File: config.mk
export PLATFORM = ihp-sg13g2
export DESIGN_NAME = hmnoc_cluster_load_ctrl_flat
export DESIGN_NICKNAME = d
export VERILOG_FILES = /design/src/rtl/hmnoc_cluster_load_ctrl_if.sv /design/src/rtl/hmnoc_cluster_load_ctrl.sv /design/src/flat_wrapper.sv
export SDC_FILE = /design/constraint.sdc
export NUM_CORES = 1
export LEC_CHECK = 0
export BUFFER_PORTS_ARGS = -buffer_cell sg13g2_buf_2
export CORE_ASPECT_RATIO = 0.7
export CORE_MARGIN = 22
export CORE_UTILIZATION = 25
export DETAILED_ROUTE_END_ITERATION = 8
export HOLD_SLACK_MARGIN = 0.1
export SLEW_MARGIN = 25
export SYNTH_ARGS = -nofsm -noshare
export SYNTH_HDL_FRONTEND = slang
export SYNTH_SLANG_ARGS = --single-unit
File: constraint.sdc
create_clock -name clk -period 1.5 [get_ports clk]
set_input_delay 0.15 -clock clk [delete_from_list [all_inputs] [get_ports clk]]
set_output_delay 0.15 -clock clk [all_outputs]
set_load 0.01 [all_outputs]
File: src/rtl/hmnoc_cluster_load_ctrl_if.sv
// Load-controller bundle: GLB read ports, west-router controls and PE-cluster handshake.
// master = load controller, slave = GLB/router/cluster side.
interface hmnoc_cluster_load_ctrl_if #(
   parameter int DATA_WIDTH = 16,
   parameter int ADDR_WIDTH = 9
);
   logic                  cfg_start;
   logic                  busy;
   logic                  done;
   logic                  read_req_wght;
   logic [ADDR_WIDTH-1:0] r_addr_wght;
   logic                  west_enable_i_wght;
   logic [3:0]            router_mode_wght;
   logic                  load_en_wght;
   logic                  read_req_iact;
   logic [ADDR_WIDTH-1:0] r_addr_iact;
   logic                  west_enable_i_iact;
   logic [3:0]            router_mode_iact;
   logic                  load_en_act;
   logic                  load_done;
   logic                  start;
   logic                  compute_done;
   logic                  read_req_psum;
   logic [ADDR_WIDTH-1:0] r_addr_psum;
   logic [DATA_WIDTH-1:0] r_data_psum;
   logic                  psum_valid;
   logic [DATA_WIDTH-1:0] psum_data;
   logic                  timeout_err;

   modport master (
      input  cfg_start, load_done, compute_done, r_data_psum,
      output busy, done,
      output read_req_wght, r_addr_wght, west_enable_i_wght, router_mode_wght, load_en_wght,
      output read_req_iact, r_addr_iact, west_enable_i_iact, router_mode_iact, load_en_act,
      output start, read_req_psum, r_addr_psum, psum_valid, psum_data, timeout_err
   );

   modport slave (
      output cfg_start, load_done, compute_done, r_data_psum,
      input  busy, done,
      input  read_req_wght, r_addr_wght, west_enable_i_wght, router_mode_wght, load_en_wght,
      input  read_req_iact, r_addr_iact, west_enable_i_iact, router_mode_iact, load_en_act,
      input  start, read_req_psum, r_addr_psum, psum_valid, psum_data, timeout_err
   );
endinterface

File: src/rtl/hmnoc_cluster_load_ctrl.sv
// Sequencer upstream of the west cluster: streams weights then iacts GLB->router->PEs, starts compute, drains psums.
// Latency: k**2 + a**2 + 4 load cycles, then load_done/compute_done waits, then NUM_PSUM + 2 drain cycles to done.
// Backpressure: none on the streams; only load_done/compute_done stall. LOAD_CTRL_TIMEOUT_EN adds a compute watchdog.
module hmnoc_cluster_load_ctrl #(
   parameter int DATA_WIDTH     = 16,
   parameter int ADDR_WIDTH     = 9,
   parameter int kernel_size    = 3,
   parameter int act_size       = 5,
   parameter int NUM_PSUM       = 9,
   parameter int TIMEOUT_CYCLES = 1024
) (
   input logic                       clk,
   input logic                       reset,
   hmnoc_cluster_load_ctrl_if.master lc
);
   localparam int W_CNT = kernel_size * kernel_size;
   localparam int A_CNT = act_size * act_size;
   localparam logic [ADDR_WIDTH-1:0] ADDR_ONE    = ADDR_WIDTH'(1);
   localparam logic [ADDR_WIDTH-1:0] W_LAST      = ADDR_WIDTH'(W_CNT);
   localparam logic [ADDR_WIDTH-1:0] A_LAST      = ADDR_WIDTH'(A_CNT);
   localparam logic [ADDR_WIDTH-1:0] P_LAST_ADDR = ADDR_WIDTH'(NUM_PSUM - 1);
   localparam logic [3:0]            MODE_WEST   = 4'd3;

   // Stream addresses run one past the element count (prefetch), so the count itself must fit.
   generate
      if (A_CNT >= (1 << ADDR_WIDTH) || W_CNT >= (1 << ADDR_WIDTH) || NUM_PSUM < 1 ||
          NUM_PSUM > (1 << ADDR_WIDTH) || TIMEOUT_CYCLES < 1 || DATA_WIDTH < 1) begin : g_bad_cfg
         $error("hmnoc_cluster_load_ctrl: counts do not fit ADDR_WIDTH or bad parameter");
      end
   endgenerate

   typedef enum logic [3:0] {
      IDLE, W_PRE, W_STREAM, W_GAP, A_PRE, A_STREAM, A_GAP, A_WAIT,
      START, COMPUTE, P_READ, P_LAST, DONE
   } state_t;

   typedef struct packed {
      logic                  busy;
      logic                  done;
      logic                  rd_w;
      logic [ADDR_WIDTH-1:0] addr_w;
      logic                  we_w;
      logic [3:0]            mode_w;
      logic                  ld_w;
      logic                  rd_a;
      logic [ADDR_WIDTH-1:0] addr_a;
      logic                  we_a;
      logic [3:0]            mode_a;
      logic                  ld_a;
      logic                  start;
      logic                  rd_p;
      logic [ADDR_WIDTH-1:0] addr_p;
   } ctl_t;

   state_t                state, state_nxt;
   logic [ADDR_WIDTH-1:0] cnt, cnt_nxt;
   ctl_t                  ctl_q, ctl_nxt;
   logic                  rd_pend;
   logic                  psum_valid_q;
   logic [DATA_WIDTH-1:0] psum_data_q;

`ifdef LOAD_CTRL_TIMEOUT_EN
   localparam int TW = (TIMEOUT_CYCLES > 1) ? $clog2(TIMEOUT_CYCLES) : 1;
   localparam logic [TW-1:0] TMR_LAST = TW'(TIMEOUT_CYCLES - 1);
   logic [TW-1:0] tmr;
   logic          timeout_q;
   logic          wd_expire;
   assign wd_expire = (tmr == TMR_LAST);

   always_ff @(posedge clk or negedge reset) begin
      if (!reset) begin
         tmr       <= '0;
         timeout_q <= 1'b0;
      end else begin
         tmr <= (state == COMPUTE) ? tmr + TW'(1) : '0;
         if (state == COMPUTE && !lc.compute_done && wd_expire)
            timeout_q <= 1'b1;
         else if (state == IDLE && lc.cfg_start)
            timeout_q <= 1'b0;
      end
   end
   assign lc.timeout_err = timeout_q;
`else
   assign lc.timeout_err = 1'b0;
`endif

   always_comb begin
      state_nxt = state;
      cnt_nxt   = cnt;
      case (state)
         IDLE:     if (lc.cfg_start) state_nxt = W_PRE;
         W_PRE:    begin state_nxt = W_STREAM; cnt_nxt = ADDR_ONE; end
         W_STREAM: begin
            if (cnt == W_LAST) begin state_nxt = W_GAP; cnt_nxt = '0; end
            else cnt_nxt = cnt + ADDR_ONE;
         end
         W_GAP:    state_nxt = A_PRE;
         A_PRE:    begin state_nxt = A_STREAM; cnt_nxt = ADDR_ONE; end
         A_STREAM: begin
            if (cnt == A_LAST) begin state_nxt = A_GAP; cnt_nxt = '0; end
            else cnt_nxt = cnt + ADDR_ONE;
         end
         A_GAP, A_WAIT: state_nxt = lc.load_done ? START : A_WAIT;
         START:    state_nxt = COMPUTE;
         COMPUTE: begin
            if (lc.compute_done) begin state_nxt = P_READ; cnt_nxt = '0; end
`ifdef LOAD_CTRL_TIMEOUT_EN
            else if (wd_expire) state_nxt = DONE;
`endif
         end
         P_READ: begin
            if (cnt == P_LAST_ADDR) begin state_nxt = P_LAST; cnt_nxt = '0; end
            else cnt_nxt = cnt + ADDR_ONE;
         end
         P_LAST:   state_nxt = DONE;
         DONE:     state_nxt = IDLE;
         default:  begin state_nxt = IDLE; cnt_nxt = '0; end
      endcase

      // Outputs decode the next state so every port comes straight from a flop.
      ctl_nxt      = '0;
      ctl_nxt.busy = (state_nxt != IDLE);
      case (state_nxt)
         W_PRE:    begin ctl_nxt.rd_w = 1'b1; ctl_nxt.addr_w = cnt_nxt; end
         W_STREAM: begin
            ctl_nxt.rd_w   = 1'b1;
            ctl_nxt.addr_w = cnt_nxt;
            ctl_nxt.we_w   = 1'b1;
            ctl_nxt.ld_w   = (cnt_nxt == ADDR_ONE);
         end
         A_PRE:    begin ctl_nxt.rd_a = 1'b1; ctl_nxt.addr_a = cnt_nxt; end
         A_STREAM: begin
            ctl_nxt.rd_a   = 1'b1;
            ctl_nxt.addr_a = cnt_nxt;
            ctl_nxt.we_a   = 1'b1;
            ctl_nxt.ld_a   = (cnt_nxt == ADDR_ONE);
         end
         START:    ctl_nxt.start = 1'b1;
         P_READ:   begin ctl_nxt.rd_p = 1'b1; ctl_nxt.addr_p = cnt_nxt; end
         DONE:     ctl_nxt.done = 1'b1;
         default:  ;
      endcase
      // Router modes stay on WEST from the first streamed word until the run ends.
      if (state_nxt inside {W_STREAM, W_GAP, A_PRE, A_STREAM, A_GAP, A_WAIT,
                            START, COMPUTE, P_READ, P_LAST, DONE})
         ctl_nxt.mode_w = MODE_WEST;
      if (state_nxt inside {A_STREAM, A_GAP, A_WAIT, START, COMPUTE, P_READ, P_LAST, DONE})
         ctl_nxt.mode_a = MODE_WEST;
   end

   always_ff @(posedge clk or negedge reset) begin
      if (!reset) begin
         state        <= IDLE;
         cnt          <= '0;
         ctl_q        <= '0;
         rd_pend      <= 1'b0;
         psum_valid_q <= 1'b0;
         psum_data_q  <= '0;
      end else begin
         state        <= state_nxt;
         cnt          <= cnt_nxt;
         ctl_q        <= ctl_nxt;
         // GLB answers one cycle after the request; capture on that cycle.
         rd_pend      <= ctl_q.rd_p;
         psum_valid_q <= rd_pend;
         if (rd_pend) psum_data_q <= lc.r_data_psum;
      end
   end

   assign lc.busy               = ctl_q.busy;
   assign lc.done               = ctl_q.done;
   assign lc.read_req_wght      = ctl_q.rd_w;
   assign lc.r_addr_wght        = ctl_q.addr_w;
   assign lc.west_enable_i_wght = ctl_q.we_w;
   assign lc.router_mode_wght   = ctl_q.mode_w;
   assign lc.load_en_wght       = ctl_q.ld_w;
   assign lc.read_req_iact      = ctl_q.rd_a;
   assign lc.r_addr_iact        = ctl_q.addr_a;
   assign lc.west_enable_i_iact = ctl_q.we_a;
   assign lc.router_mode_iact   = ctl_q.mode_a;
   assign lc.load_en_act        = ctl_q.ld_a;
   assign lc.start              = ctl_q.start;
   assign lc.read_req_psum      = ctl_q.rd_p;
   assign lc.r_addr_psum        = ctl_q.addr_p;
   assign lc.psum_valid         = psum_valid_q;
   assign lc.psum_data          = psum_data_q;
endmodule

File: src/flat_wrapper.sv
// flat-port wrapper written by rule: the top's interface ports become plain ports
module hmnoc_cluster_load_ctrl_flat 
#(
   parameter int DATA_WIDTH     = 16,
   parameter int ADDR_WIDTH     = 9,
   parameter int kernel_size    = 3,
   parameter int act_size       = 5,
   parameter int NUM_PSUM       = 9,
   parameter int TIMEOUT_CYCLES = 1024
)
  (clk, reset, lc_cfg_start, lc_load_done, lc_compute_done, lc_r_data_psum, lc_busy, lc_done, lc_read_req_wght, lc_r_addr_wght, lc_west_enable_i_wght, lc_router_mode_wght, lc_load_en_wght, lc_read_req_iact, lc_r_addr_iact, lc_west_enable_i_iact, lc_router_mode_iact, lc_load_en_act, lc_start, lc_read_req_psum, lc_r_addr_psum, lc_psum_valid, lc_psum_data, lc_timeout_err);
  hmnoc_cluster_load_ctrl_if #(.DATA_WIDTH(DATA_WIDTH), .ADDR_WIDTH(ADDR_WIDTH)) lc_i ();
  input logic clk;
  input logic reset;
  input wire logic [$bits(lc_i.cfg_start)-1:0] lc_cfg_start;
  input wire logic [$bits(lc_i.load_done)-1:0] lc_load_done;
  input wire logic [$bits(lc_i.compute_done)-1:0] lc_compute_done;
  input wire logic [$bits(lc_i.r_data_psum)-1:0] lc_r_data_psum;
  output wire logic [$bits(lc_i.busy)-1:0] lc_busy;
  output wire logic [$bits(lc_i.done)-1:0] lc_done;
  output wire logic [$bits(lc_i.read_req_wght)-1:0] lc_read_req_wght;
  output wire logic [$bits(lc_i.r_addr_wght)-1:0] lc_r_addr_wght;
  output wire logic [$bits(lc_i.west_enable_i_wght)-1:0] lc_west_enable_i_wght;
  output wire logic [$bits(lc_i.router_mode_wght)-1:0] lc_router_mode_wght;
  output wire logic [$bits(lc_i.load_en_wght)-1:0] lc_load_en_wght;
  output wire logic [$bits(lc_i.read_req_iact)-1:0] lc_read_req_iact;
  output wire logic [$bits(lc_i.r_addr_iact)-1:0] lc_r_addr_iact;
  output wire logic [$bits(lc_i.west_enable_i_iact)-1:0] lc_west_enable_i_iact;
  output wire logic [$bits(lc_i.router_mode_iact)-1:0] lc_router_mode_iact;
  output wire logic [$bits(lc_i.load_en_act)-1:0] lc_load_en_act;
  output wire logic [$bits(lc_i.start)-1:0] lc_start;
  output wire logic [$bits(lc_i.read_req_psum)-1:0] lc_read_req_psum;
  output wire logic [$bits(lc_i.r_addr_psum)-1:0] lc_r_addr_psum;
  output wire logic [$bits(lc_i.psum_valid)-1:0] lc_psum_valid;
  output wire logic [$bits(lc_i.psum_data)-1:0] lc_psum_data;
  output wire logic [$bits(lc_i.timeout_err)-1:0] lc_timeout_err;
  assign lc_i.cfg_start = lc_cfg_start;
  assign lc_i.load_done = lc_load_done;
  assign lc_i.compute_done = lc_compute_done;
  assign lc_i.r_data_psum = lc_r_data_psum;
  assign lc_busy = lc_i.busy;
  assign lc_done = lc_i.done;
  assign lc_read_req_wght = lc_i.read_req_wght;
  assign lc_r_addr_wght = lc_i.r_addr_wght;
  assign lc_west_enable_i_wght = lc_i.west_enable_i_wght;
  assign lc_router_mode_wght = lc_i.router_mode_wght;
  assign lc_load_en_wght = lc_i.load_en_wght;
  assign lc_read_req_iact = lc_i.read_req_iact;
  assign lc_r_addr_iact = lc_i.r_addr_iact;
  assign lc_west_enable_i_iact = lc_i.west_enable_i_iact;
  assign lc_router_mode_iact = lc_i.router_mode_iact;
  assign lc_load_en_act = lc_i.load_en_act;
  assign lc_start = lc_i.start;
  assign lc_read_req_psum = lc_i.read_req_psum;
  assign lc_r_addr_psum = lc_i.r_addr_psum;
  assign lc_psum_valid = lc_i.psum_valid;
  assign lc_psum_data = lc_i.psum_data;
  assign lc_timeout_err = lc_i.timeout_err;
  hmnoc_cluster_load_ctrl #(.DATA_WIDTH(DATA_WIDTH), .ADDR_WIDTH(ADDR_WIDTH), .kernel_size(kernel_size), .act_size(act_size), .NUM_PSUM(NUM_PSUM), .TIMEOUT_CYCLES(TIMEOUT_CYCLES)) u_core (.clk(clk), .reset(reset), .lc(lc_i));
endmodule
# After elaboration in Yosys (flattened, before gate mapping)
# Index checks and enable logic that the tools add are counted.
dict set report word_totals {
  reg_bits 72
  input_bits 21
  out_inout_bits 63
  word_cells 81
}
dict set report op_classes {
  n_addsub 1
  eq_ne 28
  muxes 23
  reduce_logical 9
}
# cell count
set op_table {}
lappend op_table {{$pmux W9 S6} 1}
lappend op_table {{$pmux W4 S11} 1}
lappend op_table {{$eq A4 B4 Y1 const B} 10}
lappend op_table {{$mux W9} 4}
lappend op_table {{$eq A4 B3 Y1 const B} 8}
lappend op_table {{$mux W10} 3}
lappend op_table {{$mux W4} 6}
lappend op_table {{$eq A9 B4 Y1 const B} 2}
lappend op_table {{$eq A4 B2 Y1 const B} 4}
lappend op_table {{$reduce_bool A11 Y1} 1}
lappend op_table {{$add A9 B1 Y9 const B} 1}
lappend op_table {{$eq A9 B1 Y1 const B} 1}
lappend op_table {{$eq A9 B5 Y1 const B} 1}
lappend op_table {{$eq A4 B1 Y1 const B} 2}
lappend op_table {{$reduce_bool A8 Y1} 1}
lappend op_table {{$reduce_or A2 Y1} 4}
lappend op_table {{$reduce_or A7 Y1} 1}
lappend op_table {{$mux W1} 6}
lappend op_table {{$logic_not A4 Y1} 1}
lappend op_table {{$mux W2} 2}
lappend op_table {{$reduce_bool A4 Y1} 1}

# Depth between registers and ports, before layout
# Gate-level depths: netlist of run 1.
dict set report logic_depth {
  word_depth 6
  depth_mapped 10
  ltp_nobuf 8
}

# Worst setup path before layout of run 1
# No wires, ideal clock.
dict set report synth_timing {
  path_kind {flip-flop to flip-flop}
  start {register u_core.cnt[1]}
  end {register u_core.ctl_q, in the netlist u_core.lc.load_en_act}
  setup_time_ns 0.119
  t_arrival_ns 1.232
  t_required_ns 1.381
  slack_ns 0.149
  stages_incl_launch_ff 10
  path_buffers 2
  period_less_slack_ns 1.351
  path_cell_list {dfrbpq_1 -> and4_1 -> buf_8 -> and4_1 -> buf_8 -> a21oi_2 -> o21ai_1 -> nand3_1 -> nor4_2 -> and3_1}
}
# element line
set synth_lines {}
lappend synth_lines {{start: declaration} hmnoc_cluster_load_ctrl.sv:56} ;# logic [ADDR_WIDTH-1:0] cnt, cnt_nxt;
lappend synth_lines {{start signal: assignment} hmnoc_cluster_load_ctrl.sv:161} ;# cnt <= cnt_nxt;
lappend synth_lines {{end signal: assignment} hmnoc_cluster_load_ctrl.sv:162} ;# ctl_q <= ctl_nxt;
lappend synth_lines {{end: declaration} hmnoc_cluster_load_ctrl.sv:57} ;# ctl_t ctl_q, ctl_nxt;

==> results of run 1 <==
## routing by layer
layer	vias up	wire [um]	part of all wire, %	global-route usage [%]
Metal3	32	5680	46	7.45
Metal2	1075	6490	53	10.5
Metal5	-	0	0	0
Metal4	0	157	1.3	0
Metal1	1316	-	-	-
## cells by family after synthesis
group           share of synthesized area, %
simple gates                            18.5
flops                                   60.4
buf+inv                                 6.71
compound gates                          6.84
mux                                     5.11
xor+xnor                                2.30
other cells                            0.128
## cell type report
type | count | area [um2]
clock buffers | 17 | 749
tie cells | 5 | 36.3
repair buffers | 155 | 1500
clock inverters | 10 | 54.4
flip-flops and latches | 70 | 3440
multi-input cells | 175 | 1880
fillers | 1428 | 14700
inverters | 15 | 83.5
## registers in the layout, indices dropped and copies added, names as in the netlist, 4 cells and up
register / flops
u_core.lc.r_addr_wght: 9
u_core.lc.r_addr_psum: 9
u_core.lc.psum_data: 16
u_core.state: 4
u_core.lc.r_addr_iact: 9
u_core.cnt: 9
## critical path: stages (launching register included)
cell	delay (ns)
dfrbpq_2	0.22
nor2b_2	0.16
nor3_2	0.06
or4_1	0.24
buf_8	0.11
o21ai_1	0.10
nand3_1	0.12
nor4_2	0.19
and3_1	0.15
## cell usage after synthesis (all sizes together)
cell type	number	area share [%]
and3	4	0.89
nor4	2	0.77
nor2b	11	1.9
and2	5	0.80
nor3	12	2.0
or4	1	0.26
xor2	2	0.51
mux2	16	5.1
nand4	1	0.19
tielo	1	0.13
buf	22	5.2
and4	4	1.0
nand3	6	0.96
xnor2	7	1.8
nor2	36	4.7
a22oi	2	0.38
a21oi	13	2.4
inv	15	1.5
or3	1	0.22
or2	7	1.1
dfrbpq	70	60
a21o	4	0.89
nand2b	11	1.9
o21ai	12	1.9
a221oi	5	1.3
nand2	13	1.7
## power by group through the flow
stage                     Sequential (W)  Combinational (W)  Clock, W
after floorplan                  0.00339            0.00108         0
after global placement           0.00336            0.00175         0
after detailed placement         0.00337            0.00180         0
after CTS                        0.00335            0.00187   0.00231
after global routing             0.00340            0.00221   0.00239
final                            0.00336            0.00201   0.00227
## per-stage QoR
| step | TNS [ns] | cell area (um2) | total power, W | hold WS [ns] |
|---|---|---|---|---|
| after floorplan | 0 | 5710 | 0.00447 | 0.191 |
| after global placement | 0 | 6500 | 0.00512 | 0.201 |
| after detailed placement | 0 | 6500 | 0.00517 | 0.201 |
| after CTS | 0 | 7600 | 0.00753 | 0.128 |
| after global routing | -0.132 | 7740 | 0.00801 | 0.148 |
| final | 0 | 7740 | 0.00763 | 0.127 |
## worst paths after layout
| check | endpoint | slack [ns] |
|---|---|---|
| min in group asynchronous | u_core.cnt[7] | 0.44 |
| max in group asynchronous | u_core.lc.west_enable_i_iact | 0.53 |
| worst min-delay path | u_core.lc.r_addr_wght[3] | 0.13 |
| worst min register to register | u_core.rd_pend | 0.22 |
| worst max-delay path | u_core.lc.load_en_wght | 0.02 |
| worst max register to register | u_core.lc.load_en_wght | 0.02 |
## timing repair
action                                  4_1_cts  5_1_grt
endpoints found under the hold margin        18        0
pin swaps                                     1       10
hold buffers                                 17        0
setup buffers                                 2        9
resized for setup                             1       16
endpoints found under the setup margin        2        4
==> impl_metrics.toml, run 1 <==
[routing]
drc = 0
dr_total_vias = 2423
viasPerCell = 5.42
dr.pass1.iters = 4
wl_per_cell_um = 27.6
first_iter_violations = 46
drtAntennaViolNets = 0
wl_um = 12300

[clock_tree]
clk_pin_slew_ns = 0.03
max-clock-path-buffers = 2
htreeDepth = 4
cts_tree = "done"
root_buffer = "buf_8"
numCtsBuffers = 17
insertion_delay_ns = 0.29
clock_sinks = 70

[sta]
fin_worst_skew_ns = 0.00715
hold_violations = 0
rsz0062_at_grt = "yes"
tightest_slew_ns = 0.251
finalCritPeriodShare_pct = 99.0
setup_ws_ns = 0.0151
drv_fanout = 1
report.final.slew_viol_count = 0
slew_headroom_pct = 90.0
max_freq_ghz = 0.673
fin_crit_ns = 1.48
setup_violations = 0

[worst_hold_path]
hp-class = "in2reg"
min_from = "lc_cfg_start"
holdPathStages = 3

[power]
leakage_nw = 975
sw_frac_of_total_pct = 24.1
power_switching_w = 0.00184
power.internal_w = 0.00579
combPwrFrac_pct = 26.3
peakVddDrop_mv = 7.42
seqPwrFrac_pct = 44.0
clockPowerShare_pct = 29.7
powerDensity_mw_per_mm2 = 986

[floorplan]
die-area_mm2 = 0.0381
io_pins = 84
core_area_mm2 = 0.0225
fp-row-count = 33
tap_cells = 0
die_y_um = 170
start_util_pct = 25.3
die_w_um = 224

[grt]
grt_pass1_vias = 2642
grtUsageTotal_pct = 4.39
antenna_found_initial = 0
grt_overflow = 0
grt_pass1_wl_um = 18300
grt_max_degree = 17

[final_layout]
most-common-layout-cells = "buf_2 (84), dfrbpq_1 (66), buf_1 (49)"
antenna_cells = 0
area_growth_pct = 36.4
post-route-util_pct = 34.5
fin_cells = 447
drive_gt1_share_pct = 28.4
final_nets = 460
layout_commonest_cell = "buf_2"

[yosys]
netlist_area_mm2 = 0.00568
syn_area_per_cell_um2 = 20.1
synthDistinctLibCells = 37
syn_inst = 283
synth-seq-cells = 70
yosys_warnings = 1
yosysSeqAreaShare_pct = 60.4

[outcome]
status = "finished with violations"
violations = "fanout limit"

[setup_path]
arrival_ns = 1.65
path_class = "reg2reg"
critPathMaxFanout = 7
worst_setup_path_end_kind = "flip-flop"
ff2ff_path_depth = 8
critPathLaunchType = "flip-flop"
r2r-start = "u_core.state[2]"
startpoint = "u_core.state[2]"
required_ns = 1.67

[place]
gp_congestion = 0.564
placedCellCount = 392
hpwl_um = 9460
numPortBuffers = 78
pre_cts_slack_ns = 0.00573

[job]
drv_cap = 0
No activity file was read; power rests on OpenSTA's default activity.
==> run 2, diff against run 1 <==
PLACE_DENSITY = 0.53   (was default)
==> impl_metrics.toml, run 2 (synthesis gave the netlist of run 1 again) <==
[outcome]
status = "finished with violations"
violations = "fanout limit"

[power]
leakage_nw = 980
power_switching_w = 0.00180
combPwrFrac_pct = 25.1
sw_frac_of_total_pct = 24.0
power_w = 0.00749
power.internal_w = 0.00569
clockPowerShare_pct = 30.1
seqPwrFrac_pct = 44.8
peakVddDrop_mv = 8.80
powerDensity_mw_per_mm2 = 978

[place]
placedCellCount = 391
gp_congestion = 0.536
hpwl_um = 9070
numPortBuffers = 78

[grt]
grt_max_degree = 17
antenna_found_initial = 0
grt_overflow = 0
grt_pass1_vias = 2620
grt_pass1_wl_um = 18400
grtUsageTotal_pct = 4.36

[final_layout]
post-route-util_pct = 34.1
most-common-layout-cells = "buf_2 (84), dfrbpq_1 (67), buf_1 (51)"
fin_cells = 445
area_growth_pct = 34.9
final_nets = 458
layout_commonest_cell = "buf_2"
antenna_cells = 0
largest_reg_flops = 16
drive_gt1_share_pct = 27.0

[setup_path]
required_ns = 1.67
arrival_ns = 1.60
crit_family = "simple AND/OR/NAND/NOR gates"
worst_setup_path_end_kind = "flip-flop"
path_cells = "nand2b_1 > nor2_1 > or4_1 > nand2b_1 > a21oi_2 > inv_1 > nor4_2 > and3_1"
critPathMostFrequentCell = "nand2b_1"
slowest_stage = "or4_1"
critPathMaxFanout = 7
critPathLaunchType = "flip-flop"
path_class = "reg2reg"
path_buf_inv = 1
cpPeakStageDelay_ns = 0.29

[sta]
hold_violations = 0
drv_fanout = 1
slew_headroom_pct = 91.5
fin_crit_ns = 1.42
finalCritPeriodShare_pct = 94.9
max_freq_ghz = 0.702
setup_violations = 0
report.final.slew_viol_count = 0
tightest_slew_ns = 0.213
fin_worst_skew_ns = 0.00695

[routing]
drc = 0
first_iter_violations = 83
wl_um = 12000
dr.pass1.iters = 4
viasPerCell = 5.53
drtAntennaViolNets = 0
wl_per_cell_um = 27.0
dr_total_vias = 2460

[floorplan]
die_w_um = 224
core_area_mm2 = 0.0225
die-area_mm2 = 0.0381
die_y_um = 170
start_util_pct = 25.3
io_pins = 84
tap_cells = 0
fp-row-count = 33

[clock_tree]
root_buffer = "buf_8"
numCtsBuffers = 17
insertion_delay_ns = 0.29
max-clock-path-buffers = 2
cts_tree = "done"
htreeDepth = 4
clock_sinks = 70
clk_pin_slew_ns = 0.03

[worst_hold_path]
hp-class = "in2reg"

[job]
drv_cap = 0
==> run 2: stage by stage <==
step	hold slack [ns]	TNS (ns)	cell area [um2]	worst slack, ns
2_1_floorplan	0.191	0	5710	0.149
3_3_place_gp	0.220	0	6490	0.0625
3_5_place_dp	0.218	0	6490	0.0456
4_1_cts	0.152	0	7570	0.0341
5_1_grt	0.173	-0.0205	7660	-0.0125
6_report	0.166	0	7660	0.0758
==> run 2: power groups by stage <==
stage	combinational, W	sequential, W	clock (W)
2_1_floorplan	0.00108	0.00339	0
3_3_place_gp	0.00176	0.00336	0
3_5_place_dp	0.00175	0.00337	0
4_1_cts	0.00180	0.00335	0.00230
5_1_grt	0.00207	0.00340	0.00238
6_report	0.00188	0.00336	0.00226
==> run 2: worst register-to-register path, stage by stage, from the launching register on <==
cell and delay (ns):
dfrbpq_1 0.23, nand2b_1 0.13, nor2_1 0.05, or4_1 0.29
nand2b_1 0.13, a21oi_2 0.09, inv_1 0.06, nor4_2 0.18
and3_1 0.15
==> run 2: layout make-up <==
type,instances,area (um2)
Fill cell,1429,14800
Multi-Input combinational cell,175,1870
Inverter,15,83.5
Tie cell,5,36.3
Timing Repair Buffer,153,1430
Sequential cell,70,3430
Clock inverter,10,54.4
Clock buffer,17,749
==> run 2: what timing repair did <==
item	in CTS	in global routing
resized for setup	0	6
hold endpoints to repair	18	0
setup buffers	0	10
setup endpoints to repair	0	18
hold buffers	17	0
==> run 2: layer usage <==
metal	up-vias	GRT usage, %	wire [um]
Metal5	-	0	3
Metal4	2	0	107
Metal3	24	7.73	5970
Metal2	1123	9.94	5960
Metal1	1311	-	-
==> run 2: path summary, 6_finish.rpt <==
| kind | end | depth (start not counted) | slack, ns | from |
|---|---|---|---|---|
| min in group asynchronous | u_core.lc.r_addr_wght[5] | 2 | 0.45 | reset |
| worst max-delay path | u_core.lc.load_en_wght | 8 | 0.08 | u_core.state[3] |
| worst max register to register | u_core.lc.load_en_wght | 8 | 0.08 | u_core.state[3] |
| worst min-delay path | u_core.lc.start | 4 | 0.17 | lc_load_done |
| worst min register to register | u_core.rd_pend | 0 | 0.21 | u_core.lc.read_req_psum |
| max in group asynchronous | u_core.lc.psum_data[11] | 4 | 0.57 | reset |
==> run 3, diff against run 2 <==
CELL_PAD_IN_SITES_DETAIL_PLACEMENT = 1   (was default)
CELL_PAD_IN_SITES_GLOBAL_PLACEMENT = 2   (was default)
PLACE_DENSITY = 0.68   (was 0.53)
==> impl_metrics.toml, run 3 (synthesis gave the netlist of run 1 again) <==
[clock_tree]
insertion_delay_ns = 0.29
cts_tree = "done"
clock_sinks = 70
htreeDepth = 4
numCtsBuffers = 17
root_buffer = "buf_8"
clk_pin_slew_ns = 0.03
max-clock-path-buffers = 2

[sta]
report.final.slew_viol_count = 0
max_freq_ghz = 0.708
tns_ns = 0
tightest_slew_ns = 0.246
hold_violations = 0
finalCritPeriodShare_pct = 94.2
hold_ws_ns = 0.111
setup_violations = 0
fin_crit_ns = 1.41
fin_worst_skew_ns = 0.00792
setup_ws_ns = 0.0874
drv_fanout = 1
rsz0062_at_grt = "yes"
slew_headroom_pct = 90.2

[grt]
grt_pass1_vias = 2732
grtUsageTotal_pct = 4.62
globalRoutemetal3Util_pct = 8.13
grt_max_degree = 17
grt_use_metal2_pct = 10.7
grt-busiest-layer = "Metal2"
grt_overflow = 0
grt_pass1_wl_um = 19500
antenna_found_initial = 0
use_metal4_pct = 0

[routing]
viasPerCell = 5.44
dr_wl_metal4_um = 29
drtAntennaViolNets = 0
first_iter_violations = 79
metal2Wirelength_um = 6650
wl_metal3_um = 6260
wl_per_cell_um = 28.6
dr.pass1.iters = 4
drc = 0
dr_total_vias = 2457
wl_um = 12900

[power]
powerDensity_mw_per_mm2 = 985
leakage_nw = 937
peakVddDrop_mv = 8.60

[outcome]
status = "finished with violations"
violations = "fanout limit"

[setup_path]
required_ns = 1.67
critPathLaunchType = "flip-flop"
arrival_ns = 1.58
path_class = "reg2reg"
critPathMaxFanout = 6
reg2reg_slack_ns = 0.09
worst_setup_path_end_kind = "flip-flop"

[floorplan]
die_y_um = 170
tap_cells = 0
start_util_pct = 25.3
die_w_um = 224
core_area_mm2 = 0.0225
io_pins = 84
fp-row-count = 33
die-area_mm2 = 0.0381

[final_layout]
drive_gt1_share_pct = 28.3
final_nets = 465
most-common-layout-cells = "buf_2 (87), dfrbpq_1 (66), buf_1 (54)"
largest_reg_flops = 16
fillers = 1553
layout_commonest_cell = "buf_2"
antenna_cells = 0
area_growth_pct = 36.4

[place]
gp_congestion = 0.542
hpwl_um = 9870
pre_cts_slack_ns = -0.0217
numPortBuffers = 78

[worst_hold_path]
hp-class = "in2async"

[job]
drv_cap = 0
run 3: cell count changes in the layout (fill, tap and decap cells not counted):
| cell | change |
|---|---|
| nand2b_2 | +1 |
| nand2_1 | -1 |
| nand2b_1 | -1 |
| buf_1 | +3 |
| dfrbpq_2 | +1 |
| dfrbpq_1 | -1 |
| buf_2 | +3 |
| dlygate4sd3_1 | -1 |
| buf_8 | +1 |
| buf_4 | +1 |
| nand2_2 | +1 |
run 3: worst paths after layout:
kind	end	cells after the start	startpoint
worst max-delay path	u_core.lc.load_en_wght	7	u_core.state[2]
worst min-delay path	u_core.lc.r_addr_psum[7]	1	reset
worst max register to register	u_core.lc.load_en_wght	7	u_core.state[2]
worst min register to register	u_core.rd_pend	0	u_core.lc.read_req_psum
max in group asynchronous	u_core.lc.psum_data[12]	3	reset
min in group clk	u_core.lc.r_addr_wght[5]	3	lc_cfg_start
run 3: repair_timing:
action,in CTS,in global routing
hold buffers,16,0
setup buffers,2,9
hold endpoints to repair,16,0
gates cloned,0,0
pin swaps,1,10
endpoints found under the setup margin,2,18
gates resized for setup,0,13
run 3: per-stage QoR:
step | cell area (um2) | total power (W) | std cells | util, %
after floorplan | 5710 | 0.00447 | 287 | -
after global placement | 6550 | 0.00520 | 398 | 29.2
after detailed placement | 6550 | 0.00524 | 398 | 29.2
after CTS | 7630 | 0.00759 | 443 | 34.0
after global routing | 7740 | 0.00799 | 452 | 34.5
final | 7740 | 0.00762 | 452 | 34.5
run 3: worst max-delay path, cell delays in order (launching register included):
cell and delay, ns:
dfrbpq_2 0.21, nor2b_2 0.16, nor3_1 0.05, or4_1 0.25, o21ai_1 0.18, nand3_1 0.14
nor4_2 0.15, and3_1 0.15
run 3: cell type report:
| class | instances | area (um2) | area share (%) |
|---|---|---|---|
| Clock inverter | 10 | 54.4 | 0.703 |
| Inverter | 15 | 83.5 | 1.08 |
| Sequential cell | 70 | 3440 | 44.4 |
| Clock buffer | 17 | 749 | 9.68 |
| Tie cell | 5 | 36.3 | 0.469 |
| Timing Repair Buffer | 160 | 1500 | 19.4 |
| Multi-Input combinational cell | 175 | 1880 | 24.3 |
run 3: routing by layer:
metal | share of wire, % | up-vias
Metal5 | 0 | -
Metal4 | 0.22 | 0
Metal3 | 48 | 4
Metal2 | 51 | 1134
Metal1 | - | 1319
run 3: power by group:
part	total [W]	switching [W]	internal, W
sequential	0.00336	0.000183	0.00318
clock	0.00227	0.000657	0.00161
combinational	0.00199	0.00102	0.000968
